Note: the PDK is modified. The flow below ran on ASAP7 with modified .lib files, in which the cells' delays, pin capacitances and power were randomly rescaled. The results are therefore not those of the original ASAP7. The other PDK files (.lef, .gds, wire RC) are unchanged.

==> config.mk <==
export PLATFORM = asap7
export DESIGN_NAME = vending_machine
export DESIGN_NICKNAME = d
export VERILOG_FILES = /design/src/rtl/vending_pkg.sv /design/src/rtl/vending_machine.sv
export SDC_FILE = /design/constraint.sdc
export NUM_CORES = 1
export LEC_CHECK = 0
export BC_NLDM_LIB_FILES = /design/modified/asap7sc7p5t_AO_RVT_FF_nldm_211120.lib /design/modified/asap7sc7p5t_INVBUF_RVT_FF_nldm_220122.lib /design/modified/asap7sc7p5t_OA_RVT_FF_nldm_211120.lib /design/modified/asap7sc7p5t_SIMPLE_RVT_FF_nldm_211120.lib /design/modified/asap7sc7p5t_SEQ_RVT_FF_nldm_220123.lib
export BUFFER_PORTS_ARGS = -buffer_cell BUFx2_ASAP7_75t_R
export CORE_AREA = 1 1 5.1 5.3
export CORNER = BC
export CTS_BUF_LIST = BUFx8_ASAP7_75t_R
export DETAILED_ROUTE_END_ITERATION = 6
export DIE_AREA = 0 0 6.1 6.3
export PLACE_DENSITY_LB_ADDON = 0.15
export RECOVER_POWER = 50
export SKIP_LAST_GASP = 1
export SLEW_MARGIN = 20
export SYNTH_ARGS = -nofsm -noshare
export SYNTH_HDL_FRONTEND = slang
export SYNTH_SLANG_ARGS = --single-unit
==> constraint.sdc <==
# times in ps, capacitances in fF
create_clock -name clk -period 500 [get_ports clk]
set_clock_uncertainty 20 [all_clocks]
set_input_delay 100 -clock clk [delete_from_list [all_inputs] [get_ports clk]]
set_output_delay 100 -clock clk [all_outputs]
set_load 5 [all_outputs]
==> src/rtl/vending_pkg.sv <==
// ============================================================================
//  Module   : vending_pkg
//  Purpose  : Shared state, coin and change encodings for the vending FSM.
//  Revision : 1.0  initial release
// ============================================================================
`default_nettype none

package vending_pkg;

    typedef enum logic [1:0] {
        S0  = 2'b00,
        S5  = 2'b01,
        S10 = 2'b10
    } state_e;

    localparam logic [1:0] COIN_NONE = 2'b00;
    localparam logic [1:0] COIN_5    = 2'b01;
    localparam logic [1:0] COIN_10   = 2'b10;

    localparam logic [1:0] CHG_NONE  = 2'b00;
    localparam logic [1:0] CHG_5     = 2'b01;
    localparam logic [1:0] CHG_10    = 2'b10;

    localparam int unsigned PRICE    = 15;

endpackage : vending_pkg

`default_nettype wire

==> src/rtl/vending_machine.sv <==
// ============================================================================
//  Module   : vending_machine
//  Purpose  : Single-product (15 unit) coin FSM with registered vend/change.
//  Revision : 1.0  initial release
// ============================================================================
`default_nettype none

module vending_machine
    import vending_pkg::*;
(
    input  logic       clk,
    input  logic       rst,
    input  logic [1:0] in,
    output logic       out,
    output logic [1:0] change
);

    state_e     state_q, state_d;
    logic       out_q,   out_d;
    logic [1:0] chg_q,   chg_d;

    always_ff @(posedge clk) begin
        if (rst) begin
            state_q <= S0;
            out_q   <= 1'b0;
            chg_q   <= CHG_NONE;
        end else begin
            state_q <= state_d;
            out_q   <= out_d;
            chg_q   <= chg_d;
        end
    end

    always_comb begin
        state_d = state_q;
        out_d   = 1'b0;
        chg_d   = CHG_NONE;

        case (state_q)
            S0: begin
                case (in)
                    COIN_5:    state_d = S5;
                    COIN_10:   state_d = S10;
                    COIN_NONE: state_d = S0;
                    default:   state_d = state_q;
                endcase
            end

            S5: begin
                case (in)
                    COIN_NONE: begin
                        state_d = S0;
                        chg_d   = CHG_5;
                    end
                    COIN_5:    state_d = S10;
                    COIN_10: begin
                        state_d = S0;
                        out_d   = 1'b1;
                    end
                    default:   state_d = state_q;
                endcase
            end

            S10: begin
                case (in)
                    COIN_NONE: begin
                        state_d = S0;
                        chg_d   = CHG_10;
                    end
                    COIN_5: begin
                        state_d = S0;
                        out_d   = 1'b1;
                    end
                    // 20 paid against a price of 15: vend and hand back a five
                    COIN_10: begin
                        state_d = S0;
                        out_d   = 1'b1;
                        chg_d   = CHG_5;
                    end
                    default:   state_d = state_q;
                endcase
            end

            // Unreachable encoding: drop credit silently and restart
            default: begin
                state_d = S0;
            end
        endcase
    end

    assign out    = out_q;
    assign change = chg_q;

endmodule : vending_machine

`default_nettype wire

==> asap7_excerpts/config.mk <==
# Some lines of asap7/config.mk
# The design's config.mk overrides what is set with ?=.
export DONT_USE_CELLS          = *x1p*_ASAP7* *xp*_ASAP7*
export DONT_USE_CELLS          += SDF* ICG*
export IO_PLACER_H             ?= M4
export IO_PLACER_V             ?= M5
export MIN_ROUTING_LAYER       ?= M2
export MIN_CLK_ROUTING_LAYER   ?= M4
export MAX_ROUTING_LAYER       ?= M7
==> asap7_excerpts/tech.lef <==
# Some lines of asap7/lef/asap7_tech_1x_201209.lef
LAYER M2
  TYPE ROUTING ;
  DIRECTION HORIZONTAL ;
  WIDTH 0.018 ;
  PITCH 0.045 0.036 ;
END M2
LAYER M3
  TYPE ROUTING ;
  DIRECTION VERTICAL ;
  PITCH 0.036 ;
  WIDTH 0.018 ;
END M3
LAYER M4
  TYPE ROUTING ;
  DIRECTION HORIZONTAL ;
  PITCH 0.048 ;
  WIDTH 0.024 ;
END M4
LAYER M5
  TYPE ROUTING ;
  DIRECTION VERTICAL ;
  PITCH 0.048 ;
  WIDTH 0.024 ;
END M5
LAYER M6
  TYPE ROUTING ;
  DIRECTION HORIZONTAL ;
  PITCH 0.064 ;
  WIDTH 0.032 ;
END M6
LAYER M7
  TYPE ROUTING ;
  DIRECTION VERTICAL ;
  PITCH 0.064 ;
  WIDTH 0.032 ;
  TYPE ROUTING ;
  DIRECTION VERTICAL ;
END M7
# Some lines of asap7/lef/asap7sc7p5t_28_R_1x_220121a.lef
SITE asap7sc7p5t
  CLASS CORE ;
  SIZE 0.054 BY 0.270 ;
END asap7sc7p5t
==> asap7_excerpts/setRC.tcl <==
# Some lines of asap7/setRC.tcl
# Resistance in kohm and capacitance in fF, per um of wire. Final timing uses extracted values instead.
set_layer_rc -layer M2 -resistance 4.62311E-02 -capacitance 1.84542E-01
set_layer_rc -layer M3 -resistance 3.63251E-02 -capacitance 1.53955E-01
set_layer_rc -layer M4 -resistance 2.03083E-02 -capacitance 1.89434E-01
set_layer_rc -layer M5 -resistance 1.93005E-02 -capacitance 1.71593E-01
set_layer_rc -layer M6 -resistance 1.18619E-02 -capacitance 1.76146E-01
set_layer_rc -layer M7 -resistance 1.25311E-02 -capacitance 1.47030E-01
set_wire_rc -signal -resistance 3.23151E-02 -capacitance 1.73323E-01
set_wire_rc -clock -resistance 5.13971E-02 -capacitance 1.44549E-01
==> asap7_excerpts/modified/cells.lib <==
/* Modified .lib (not the original ASAP7 values) */
/* Excerpt of the modified library that the flow read. Cells: for some kinds of gate, the type with
   the most total area after synthesis (run 1). It also covers part of the worst setup path after
   layout (run 1). Delay tables are given for some arcs of that path, cut to the rows and columns
   near its slews and loads. The other tables are samples, cut to their first index points. Units
   and nominal conditions, the same in each file, are given once. Other cells, attributes and tables
   are omitted. */
/* /design/modified/asap7sc7p5t_INVBUF_RVT_FF_nldm_220122.lib (modified) */
library (asap7sc7p5t_INVBUF_RVT_FF_nldm_211120) {
  delay_model : table_lookup;
  capacitive_load_unit (1,ff);
  leakage_power_unit : "1pW";
  time_unit : "1ps";
  voltage_unit : "1V";
  nom_voltage : 0.77;
  lu_table_template (delay_template_7x7_x1) {
    variable_1 : input_net_transition;
    variable_2 : total_output_net_capacitance;
  }
  cell (BUFx2_ASAP7_75t_R) {
    area : 0.0729;
    pin (Y) {
      direction : output;
      function : "A";
      max_capacitance : 92.16;
      timing () {
        related_pin : "A";
        timing_sense : positive_unate;
        timing_type : combinational;
        cell_fall (delay_template_7x7_x1) {
          index_1 ("5, 10, 20");
          index_2 ("1.44, 2.88, 5.76");
          values ( \
            "13.3951, 15.6055, 19.421", \
            "15.033, 17.2451, 21.0313", \
            "18.1586, 20.3794, 24.1683" \
          );
        }
      }
    }
    pin (A) {
      direction : input;
      capacitance : 0.767466;
    }
  }
  cell (BUFx6f_ASAP7_75t_R) {
    area : 0.1458;
    leakage_power () {
      value : 138.293;
    }
    pin (Y) {
      direction : output;
      function : "A";
      max_capacitance : 184.32;
    }
    pin (A) {
      direction : input;
      capacitance : 1.7731;
    }
  }
  cell (INVx1_ASAP7_75t_R) {
    area : 0.04374;
    leakage_power () {
      value : 16.9604;
    }
    pin (Y) {
      direction : output;
      function : "!A";
      max_capacitance : 46.08;
      timing () {
        related_pin : "A";
        timing_sense : negative_unate;
        timing_type : combinational;
        cell_fall (delay_template_7x7_x1) {
          index_1 ("20, 40");
          index_2 ("0.72, 1.44, 2.88");
          values ( \
            "8.85527, 12.0906, 17.0871", \
            "11.1277, 15.4899, 22.2462" \
          );
        }
      }
    }
    pin (A) {
      direction : input;
      capacitance : 0.957202;
    }
  }
}
/* /design/modified/asap7sc7p5t_OA_RVT_FF_nldm_211120.lib (modified) */
library (asap7sc7p5t_OA_RVT_FF_nldm_211120) {
  lu_table_template (delay_template_7x7_x1) {
    variable_1 : input_net_transition;
    variable_2 : total_output_net_capacitance;
  }
  cell (OA31x2_ASAP7_75t_R) {
    area : 0.2187;
    leakage_power () {
      value : 95.9602;
    }
    pin (Y) {
      direction : output;
      function : "(A1 * B1) + (A2 * B1) + (A3 * B1)";
      max_capacitance : 92.16;
      timing () {
        related_pin : "A1";
        timing_sense : positive_unate;
        timing_type : combinational;
        cell_rise (delay_template_7x7_x1) {
          index_1 ("5, 10, 20");
          index_2 ("1.44, 2.88, 5.76");
          values ( \
            "27.7875, 31.4713, 37.6358", \
            "29.5357, 33.2327, 39.3868", \
            "33.4419, 37.121, 43.2489" \
          );
        }
      }
    }
    pin (A1) {
      direction : input;
      capacitance : 0.918247;
    }
    pin (A2) {
      direction : input;
      capacitance : 0.922296;
    }
    pin (A3) {
      direction : input;
      capacitance : 1.08917;
    }
    pin (B1) {
      direction : input;
      capacitance : 0.522794;
    }
  }
}
/* /design/modified/asap7sc7p5t_SIMPLE_RVT_FF_nldm_211120.lib (modified) */
library (asap7sc7p5t_SIMPLE_RVT_FF_nldm_250407) {
  lu_table_template (delay_template_7x7) {
    variable_1 : input_net_transition;
    variable_2 : total_output_net_capacitance;
  }
  power_lut_template (power_template_7x7) {
    variable_1 : input_transition_time;
    variable_2 : total_output_net_capacitance;
  }
  cell (AND4x1_ASAP7_75t_R) {
    area : 0.10206;
    cell_leakage_power : 43.8113;
    leakage_power () {
      value : 43.8113;
    }
    pin (Y) {
      direction : output;
      function : "(A * B * C * D)";
      max_capacitance : 46.08;
      timing () {
        related_pin : "A";
        timing_sense : positive_unate;
        timing_type : combinational;
        cell_rise (delay_template_7x7) {
          index_1 ("5, 10, 20");
          index_2 ("0.72, 1.44, 2.88");
          values ( \
            "18.844, 21.7004, 26.4954", \
            "19.99, 22.8451, 27.6281", \
            "22.5553, 25.3975, 30.166" \
          );
        }
      }
      internal_power () {
        related_pin : "D";
        rise_power (power_template_7x7) {
          index_1 ("5, 10, 20");
          index_2 ("0.72, 1.44, 2.88");
          values ( \
            "0.512492, 0.5222, 0.538218", \
            "0.49932, 0.508843, 0.524214", \
            "0.485346, 0.49357, 0.507526" \
          );
        }
      }
    }
    pin (A) {
      direction : input;
      capacitance : 0.795684;
    }
    pin (B) {
      direction : input;
      capacitance : 0.742769;
    }
    pin (C) {
      direction : input;
      capacitance : 0.740654;
    }
    pin (D) {
      direction : input;
      capacitance : 0.762368;
    }
  }
  cell (OR5x1_ASAP7_75t_R) {
    area : 0.11664;
    cell_leakage_power : 26.6208;
    leakage_power () {
      value : 26.6208;
    }
    pin (Y) {
      direction : output;
      function : "(A) + (B) + (C) + (D) + (E)";
      max_capacitance : 46.08;
      timing () {
        related_pin : "A";
        timing_sense : positive_unate;
        timing_type : combinational;
        cell_rise (delay_template_7x7) {
          index_1 ("5, 10, 20");
          index_2 ("0.72, 1.44, 2.88");
          values ( \
            "11.5731, 13.6408, 17.3931", \
            "13.0396, 15.107, 18.8683", \
            "15.4654, 17.5551, 21.3314" \
          );
        }
      }
    }
    pin (A) {
      direction : input;
      capacitance : 0.652441;
    }
    pin (B) {
      direction : input;
      capacitance : 0.60085;
    }
    pin (C) {
      direction : input;
      capacitance : 0.598545;
    }
    pin (D) {
      direction : input;
      capacitance : 0.599012;
    }
    pin (E) {
      direction : input;
      capacitance : 0.645896;
    }
  }
  cell (XOR2x1_ASAP7_75t_R) {
    area : 0.17496;
    cell_leakage_power : 111.446;
    leakage_power () {
      value : 111.446;
    }
    pin (Y) {
      direction : output;
      function : "(A * !B) + (!A * B)";
      max_capacitance : 46.08;
      timing () {
        related_pin : "A";
        timing_sense : non_unate;
        timing_type : combinational;
        cell_rise (delay_template_7x7) {
          index_1 ("5, 10");
          index_2 ("0.72, 1.44, 2.88");
          values ( \
            "8.39886, 10.4373, 14.382", \
            "9.56872, 11.6165, 15.5913" \
          );
        }
      }
      internal_power () {
        related_pin : "B";
        rise_power (power_template_7x7) {
          index_1 ("5, 10, 20");
          index_2 ("0.72, 1.44, 2.88");
          values ( \
            "1.02902, 1.05018, 1.07008", \
            "1.0045, 1.02457, 1.04786", \
            "0.991102, 1.0036, 1.02274" \
          );
        }
      }
    }
    pin (A) {
      direction : input;
      capacitance : 2.24459;
    }
    pin (B) {
      direction : input;
      capacitance : 2.23993;
    }
  }
}
/* /design/modified/asap7sc7p5t_SEQ_RVT_FF_nldm_220123.lib (modified) */
library (asap7sc7p5t_SEQ_RVT_FF_nldm_220123) {
  lu_table_template (delay_template_7x7) {
    variable_1 : input_net_transition;
    variable_2 : total_output_net_capacitance;
  }
  power_lut_template (passive_power_template_7x1) {
    variable_1 : input_transition_time;
  }
  cell (DFFHQNx1_ASAP7_75t_R) {
    area : 0.2916;
    leakage_power () {
      value : 75.349;
    }
    pin (QN) {
      direction : output;
      function : "IQN";
      max_capacitance : 46.08;
      timing () {
        related_pin : "CLK";
        timing_sense : non_unate;
        timing_type : rising_edge;
        cell_rise (delay_template_7x7) {
          index_1 ("5, 10, 20");
          index_2 ("0.72, 1.44");
          values ( \
            "53.3327, 58.5962", \
            "55.8179, 61.0185", \
            "59.8689, 65.1355" \
          );
        }
      }
    }
    pin (CLK) {
      direction : input;
      capacitance : 0.495909;
      internal_power () {
        when : "(!D * !QN)";
        fall_power (passive_power_template_7x1) {
          index_1 ("5, 10");
          values ( \
            "0.59125, 0.586477" \
          );
        }
      }
    }
    pin (D) {
      direction : input;
      capacitance : 0.590282;
    }
    ff (IQN,IQNN) {
      clocked_on : "CLK";
      next_state : "!D";
    }
  }
}
Results with the modified .lib:
# The excerpt's cells in the synthesized netlist (run 1)
[synth_cells_by_type]
columns = ["cell_type", "count", "total_area_um2"]
rows = [
  ["DFFHQNx1", 5, 1.458],
  ["AND4x1", 4, 0.408],
  ["XOR2x1", 2, 0.350],
  ["INVx1", 6, 0.262],
  ["OA31x2", 1, 0.219],
  ["BUFx6f", 1, 0.146],
  ["OR5x1", 1, 0.117],
  ["other types (6)", 9, 0.787],
  ["all cells", 29, 3.747],
]

# Cell delays on the worst setup path of the routed design (run 1)
# Extracted parasitics: loads include the wires, and delays are computed at the effective capacitance, not at the whole load.
[layout_launch]
path_type = "register to output"
launch_clock_arrival_ps = 31.4
[layout_path_arcs]
columns = ["cell_type", "arc", "edges", "wire_delay_in_ps", "input_slew_ps", "fanout", "load_cap_fF", "cell_delay_ps", "out_arrival_ps"]
rows = [
  ["DFFHQNx1", "CLK->QN", "rise->rise", 0.0, 7.1, 1, 1.03, 56.6, 88.0],
  ["INVx1", "A->Y", "rise->fall", 0.1, 22.7, 1, 0.79, 9.5, 97.5],
  ["BUFx2", "A->Y", "fall->fall", 0.0, 11.1, 1, 5.10, 20.3, 117.9],
]
[layout_path_end]
t_arrival_ps = 118.2
required_time_ps = 380.0
setup_slack_ps = 261.8

Results with the modified .lib:
==> flow_summary.ini, run 1 <==
[outcome]
status = completed

[layout]
drive_above_1_share = 0.421
area_growth_pct = 46.3
layout_commonest_cell = INVx1
layout_common_cells = INVx1 (7), BUFx2 (6), DFFHQNx1 (5)
antenna_cells = 0
final_nets = 43
final_core_util = 0.334

[worst_setup_path]
worstPathArrival_ps = 118
cp.required_ps = 380
path_delay_family = flip-flops
startpoint_type = flip-flop
cp-end-kind = primary output
crit_fanout = 1
slowest_delay_ps = 57
slowest_stage = DFFHQNx1
path_class = reg2out
cp_cell_sequence = INVx1 > BUFx2
crit_buf_inv = 2

[detailed_routing]
wl_m2_um = 19
viasPerCell = 3.66
postRouteAntennaNets = 0
drc = 0
routedWlPerCell_um = 0.809
drtIter0Drc = 2
wl_m4_um = 7
drtPass1Iterations = 2
wl_m3_um = 23
via_count = 249
wl_um = 55

[yosys]
syn-instance-count = 29
yosysTopAreaCellShare = 0.389
yosysSeqAreaShare = 0.389
syn_avg_cell_area_um2 = 0.129
ys_ff_latch = 5
synthesis.nets = 33
yosys-top-cells-area = DFFHQNx1 (39%), AND4x1 (11%), XOR2x1 (9.3%), AND3x1 (7.0%), INVx1 (7.0%)
syn_area_um2 = 3.75
yosys_warnings = 1
synth_largest_area_cell = DFFHQNx1
yosys.cell_types.count = 13

[timing]
tns_ps = 0
fin_crit_sh = 0.476
slew_headroom = 0.724
timing_hold_violations_final = 0
worstMarginPinSlew_ps = 88.2
max_freq_ghz = 4.20
fin_crit_ps = 238
grt_setup_unrepaired = no
setup_viol = 0
slew_viol_final = 0

[clocking]
cts_tree = done
cts.reportedPaths.clkPinSlew_ps = 7
cts_made_buffers = 3
cts_num_sinks = 5
htreeDepth = 1
cts_resized = 0
clockBufferDepth = 2
holdBufCountCts = 0
postCtsSetupBuffers = 0
clock_latency_ps = 31
clockRootBuffer = BUFx8

[floorplanning]
io_pins = 7
die_h_um = 6.30
die_area_um2 = 38.4
coreArea_um2 = 16.4
rows = 15
start_util = 0.228
chipWidth_um = 6.10

[global_route]
grt_max_degree = 9
gr-usage-m4 = 0.0115
grtUsageTotal = 0.0214
grt-busiest-layer = M2
grt_pass1_vias = 268
use_m2 = 0.0338
grt_pass1_wl_um = 94
grt_overflow = 0
m3_usage = 0.0317

[placement]
port_buffers = 6
place_hpwl_um = 44.2
gp_congestion = 0.465

[power_and_ir_drop]
power_frac_comb = 0.114
internal-power_w = 0.0000380
clkPwrFrac = 0.606
p_leak_nw = 1.80
cellPowerDensity_mw_per_mm2 = 9130
p_switching_w = 0.0000120
vdd_drop_max_mv = 1.46
p_sw_frac = 0.239
p_seq_frac = 0.280

[hold_path]
hold_path_class = reg2reg

[job]
max_cap_viol_count = 0
-- cell families after synthesis --
family          after synthesis  share of synthesized area
simple gates                  9                      0.241
flops                         5                      0.389
xor+xnor                      2                     0.0934
compound gates                3                      0.117
buf+inv                      10                      0.160
-- cell usage after synthesis (all sizes together) --
cell type,number
AND3,3
AND4,5
BUF,1
DFFHQN,5
INV,9
OA21,1
OA211,1
OA31,1
OR5,1
XOR2,2
-- path summary, 6_finish.rpt --
| kind | start | to | slack [ps] | cells past startpoint |
|---|---|---|---|---|
| worst max register to register | state_q[0] | state_q[1] | 298 | 3 |
| worst min register to register | state_q[1] | state_q[0] | 59 | 1 |
| worst max-delay path | out | out | 262 | 2 |
| worst min-delay path | state_q[1] | state_q[0] | 59 | 1 |
-- metrics by stage --
stage                     area, um^2  worst slack (ps)  hold slack (ps)   power, W  std cells
after global placement          4.91               269             58.6  0.0000200         64
after floorplan                 3.75               286             53.1  0.0000190         29
after global routing            5.48               257             62.0  0.0000514         68
after CTS                       5.48               261             59.1  0.0000505         68
after detailed placement        4.91               268             58.0  0.0000200         64
final                           5.48               262             59.2  0.0000500         68
-- state kept, by name, indices dropped and copies added, names as in the netlist --
signal and count:
change 2, out 1, state_q 2
-- layout make-up --
cell class / instances / area, um^2
well taps: 30 / 0.875
repair buffers: 6 / 0.437
inverters: 9 / 0.452
flip-flops and latches: 5 / 1.46
multi-input cells: 14 / 1.69
fillers: 89 / 10.9
clock inverters: 1 / 0.0437
clock buffers: 3 / 0.525
-- layer usage --
| metal | vias up | share of wire |
|---|---|---|
| M6 | 0 | 0 |
| M7 | - | 0 |
| M4 | 6 | 0.13 |
| M3 | 12 | 0.42 |
| M1 | 111 | - |
| M5 | 0 | 0.11 |
| M2 | 120 | 0.35 |
-- power by group through the flow --
stage	registers [W]	clock network [W]	logic [W]
floorplan	0.0000142	0	0.00000480
global placement	0.0000143	0	0.00000570
detailed placement	0.0000142	0	0.00000573
CTS	0.0000140	0.0000308	0.00000572
global route	0.0000141	0.0000314	0.00000591
finish	0.0000140	0.0000303	0.00000570
(Power assumes the default switching activity.)
==> run 2: changes to the inputs <==
clock period = 227 ps   (was 500 ps; I/O delays follow)
Results with the modified .lib:
==> flow_summary.ini, run 2 (synthesis results as in run 1) <==
[outcome]
status = completed

[layout]
final_nets = 45
final_core_util = 0.343
layout_commonest_cell = INVx1
area_growth_pct = 50.2
antenna_cells = 0
layout_common_cells = INVx1 (8), BUFx2 (7), DFFHQNx1 (5)
drive_above_1_share = 0.425

[clocking]
htreeDepth = 1
clockBufferDepth = 2
cts_resized = 0
cts_num_sinks = 5
cts_made_buffers = 3
clock_latency_ps = 31
holdBufCountCts = 0
cts_tree = done
cts.reportedPaths.clkPinSlew_ps = 7
postCtsSetupBuffers = 0
clockRootBuffer = BUFx8

[worst_setup_path]
reg2reg_from = state_q[0]
crit_fanout = 6
cp-endpoint = state_q[1]
crit_path_start = state_q[0]
rrSetupSlack_ps = 41
path_delay_family = flip-flops
path_class = reg2reg
cp-end-kind = flip-flop
slowest_stage = DFFHQNx1
r2r-end = state_q[1]
worstPathArrival_ps = 183
crit_buf_inv = 2
slowest_delay_ps = 52
startpoint_type = flip-flop
rr_worst_depth = 4
crit_cells = 4
cp_cell_sequence = BUFx2 > INVx1 > AND4x1 > OA31x2
cp.required_ps = 223

[global_route]
grt_pass1_vias = 265
grtUsageTotal = 0.0219
grt_pass1_wl_um = 97
grt_overflow = 0
grt_max_degree = 9

[floorplanning]
io_pins = 7
start_util = 0.228
die_h_um = 6.30
die_area_um2 = 38.4
rows = 15
chipWidth_um = 6.10
coreArea_um2 = 16.4

[power_and_ir_drop]
power_w = 0.000111
vdd_drop_max_mv = 3.16
p_leak_nw = 1.90
cellPowerDensity_mw_per_mm2 = 19700

[hold_path]
min-delay-start = in[0]
hold_path_class = in2reg

[timing]
fin_crit_ps = 186
timing_hold_violations_final = 0
slew_headroom = 0.879
fin_crit_sh = 0.820
slew_viol_final = 0
setup_viol = 0
grt_setup_unrepaired = no
tns_ps = 0
max_freq_ghz = 5.37
hold_ws_ps = 9.05
worstMarginPinSlew_ps = 38.7

[detailed_routing]
wl_um = 55
viasPerCell = 3.51
via_count = 246
drtPass1Iterations = 2
drtIter0Drc = 2
routedWlPerCell_um = 0.786
postRouteAntennaNets = 0
drc = 0

[placement]
gp_congestion = 0.463
port_buffers = 6
place_hpwl_um = 47.1

[job]
max_cap_viol_count = 0
-- run 2: area by class of cell --
class,count,area (um^2)
clock buffers,3,0.525
well taps,30,0.875
clock inverters,1,0.0437
multi-input cells,14,1.69
inverters,9,0.437
repair buffers,8,0.598
flip-flops and latches,5,1.46
fillers,89,10.8
-- run 2: through the flow --
step	setup WS [ps]	std cells	cell area (um^2)
3_5_place_dp	45.0	66	5.09
3_3_place_gp	45.6	66	5.09
5_1_grt	37.7	70	5.63
6_report	40.8	70	5.63
2_1_floorplan	27.3	29	3.75
4_1_cts	43.0	70	5.66
-- run 2: worst min path at each step --
stage                      end  depth (start not counted)
detailed placement  state_q[0]                          2
CTS                 state_q[0]                          2
finish              state_q[0]                          2
global route        state_q[0]                          2
global placement    state_q[0]                          2
floorplan           state_q[0]                          1
-- run 2: power by group --
group	total (W)	internal [W]	switching (W)
Combinational	0.0000150	0.00000657	0.00000845
Sequential	0.0000290	0.0000286	0.000000399
Clock	0.0000666	0.0000491	0.0000175
Total	0.000111	0.0000843	0.0000263
-- run 2: routing by layer --
metal  vias up  share of wire  routed length [um]  track usage
M7           -              0                   0            0
M1         115              -                   -            -
M4           4           0.13                   7       0.0115
M2         116           0.33                  18       0.0348
M6           0              0                   0            0
M3          11           0.42                  23       0.0325
M5           0          0.091                   5       0.0326
==> run 3: changes to the inputs <==
ABC_AREA = 1   (was default)
clock period = 190 ps   (was 227 ps; I/O delays follow)
Results with the modified .lib:
==> flow_summary.ini, run 3 <==
[detailed_routing]
drc = 0
viasPerCell = 3.71
via_count = 282
wl_um = 61
routedWlPerCell_um = 0.803
drtIter0Drc = 0
postRouteAntennaNets = 0
drtPass1Iterations = 1

[power_and_ir_drop]
p_leak_nw = 1.96
vdd_drop_max_mv = 4.12
cellPowerDensity_mw_per_mm2 = 22600

[layout]
layout_common_cells = BUFx2 (9), INVx1 (6), NOR2x1 (5), DFFHQNx1 (5)
antenna_cells = 0
layout_commonest_cell = BUFx2
drive_above_1_share = 0.370
finish.instance_area_um2 = 6.18
multi_input_area_um2 = 2.19
nFillCells = 97
area_growth_pct = 46.2
seq_area_um2 = 1.46
final_core_util = 0.377
final_nets = 51

[outcome]
status = completed

[floorplanning]
chipWidth_um = 6.10
start_util = 0.258
coreArea_um2 = 16.4
die_area_um2 = 38.4
die_h_um = 6.30
io_pins = 7
rows = 15

[hold_path]
min_path_cells = 3
min-delay-start = rst
hold_path_class = in2reg
hold-path-endpoint = state_q[0]

[timing]
timing_hold_violations_final = 0
fin_crit_sh = 0.924
max_freq_ghz = 5.69
tns_ps = 0
setup_ws_ps = 14.4
setup_viol = 0
slew_headroom = 0.872
worstMarginPinSlew_ps = 40.9
slew_viol_final = 0
grt_setup_unrepaired = no
fin_crit_ps = 176

[yosys]
synthTopCellsByCount = DFFHQNx1 (5), INVx1 (5), NOR2x1 (5)
yosys_warnings = 1
synthesis.nets = 38
yosys.cell_types.count = 16
ys_ff_latch = 5
syn_area_um2 = 4.23
syn-instance-count = 34
ys.flop_type = DFFHQNx1
yosys-top-cells-area = DFFHQNx1 (34%), NOR3x1 (11%), NOR2x1 (10%), AOI21x1 (8.3%), INVx1 (5.2%)
postSynth.asyncResetShare = 0
yosysSeqAreaShare = 0.345
synth_largest_area_cell = DFFHQNx1
yosysTopAreaCellShare = 0.345
syn_avg_cell_area_um2 = 0.124

[placement]
pre_cts_ws_ps = 19.2
port_buffers = 6
gp_congestion = 0.460
placed_area_um2 = 5.57
place_hpwl_um = 55.8

[global_route]
grt_pass1_vias = 307
grtUsageTotal = 0.0271
grt_max_degree = 8
grt_pass1_wl_um = 116
grt_overflow = 0

[worst_setup_path]
crit_fanout = 1
rrSetupSlack_ps = 17
r2r-end = out
cp-end-kind = primary output
path_class = reg2out
rr_worst_depth = 4
cp.required_ps = 132
startpoint_type = flip-flop
worstPathArrival_ps = 118
reg2reg_from = state_q[1]

[clocking]
cts_made_buffers = 3
cts_tree = done
clockRootBuffer = BUFx8
cts.reportedPaths.clkPinSlew_ps = 7
htreeDepth = 1
clockBufferDepth = 2
clock_latency_ps = 32
cts_num_sinks = 5

[job]
max_cap_viol_count = 0
## run 3: area by class of cell
class                           instances  area share
Multi-Input combinational cell         20       0.354
Sequential cell                         5       0.236
Tap cell                               30       0.142
Timing Repair Buffer                    9       0.106
Clock buffer                            3      0.0849
Inverter                                8      0.0708
Clock inverter                          1     0.00708
## run 3: timing repair
| action | CTS | global route |
|---|---|---|
| endpoints found under the hold margin | 1 | 0 |
| setup buffers | 0 | 0 |
| setup endpoints to repair | 0 | 0 |
| hold buffers | 1 | 0 |
| gates resized for setup | 0 | 0 |
## run 3: per-layer routing
metal | routed length (um) | global-route usage | share of wire
M4 | 11 | 0.0310 | 0.18
M6 | 0 | 0 | 0
M2 | 18 | 0.0399 | 0.30
M7 | 0 | 0 | 0
M3 | 28 | 0.0439 | 0.46
M5 | 2 | 0.0229 | 0.033
## run 3: worst max-delay path by stage
stage | to | cells past startpoint | slack, ps | start
after global placement | out | 4 | 20 | state_q[1]
after floorplan | out | 3 | 2 | state_q[1]
after detailed placement | state_q[1] | 5 | 19 | state_q[0]
after global routing | out | 2 | 10 | out
after CTS | out | 2 | 13 | out
final | out | 2 | 14 | out
## run 3: cell families after synthesis
family	synth area share
buf+inv	0.138
simple gates	0.407
flops	0.345
compound gates	0.110
## run 3: power by group
group | switching (W) | total [W] | internal (W)
combinational | 0.0000158 | 0.0000245 | 0.00000869
clock | 0.0000213 | 0.0000799 | 0.0000586
sequential | 0.000000570 | 0.0000352 | 0.0000346
total | 0.0000376 | 0.000140 | 0.000102
## run 3: critical path, cell delays in order (launching register included)
cell and delay, ps:
DFFHQNx1 56, INVx1 9, BUFx2 20
## run 3: metrics by stage
stage / std cells / total power, W / hold WS [ps]
after global placement: 71 / 0.0000601 / 24.8
after CTS: 76 / 0.000141 / 1.76
final: 76 / 0.000140 / 1.74
after floorplan: 34 / 0.0000554 / 8.35
after detailed placement: 71 / 0.0000605 / 24.7
after global routing: 76 / 0.000144 / 2.25
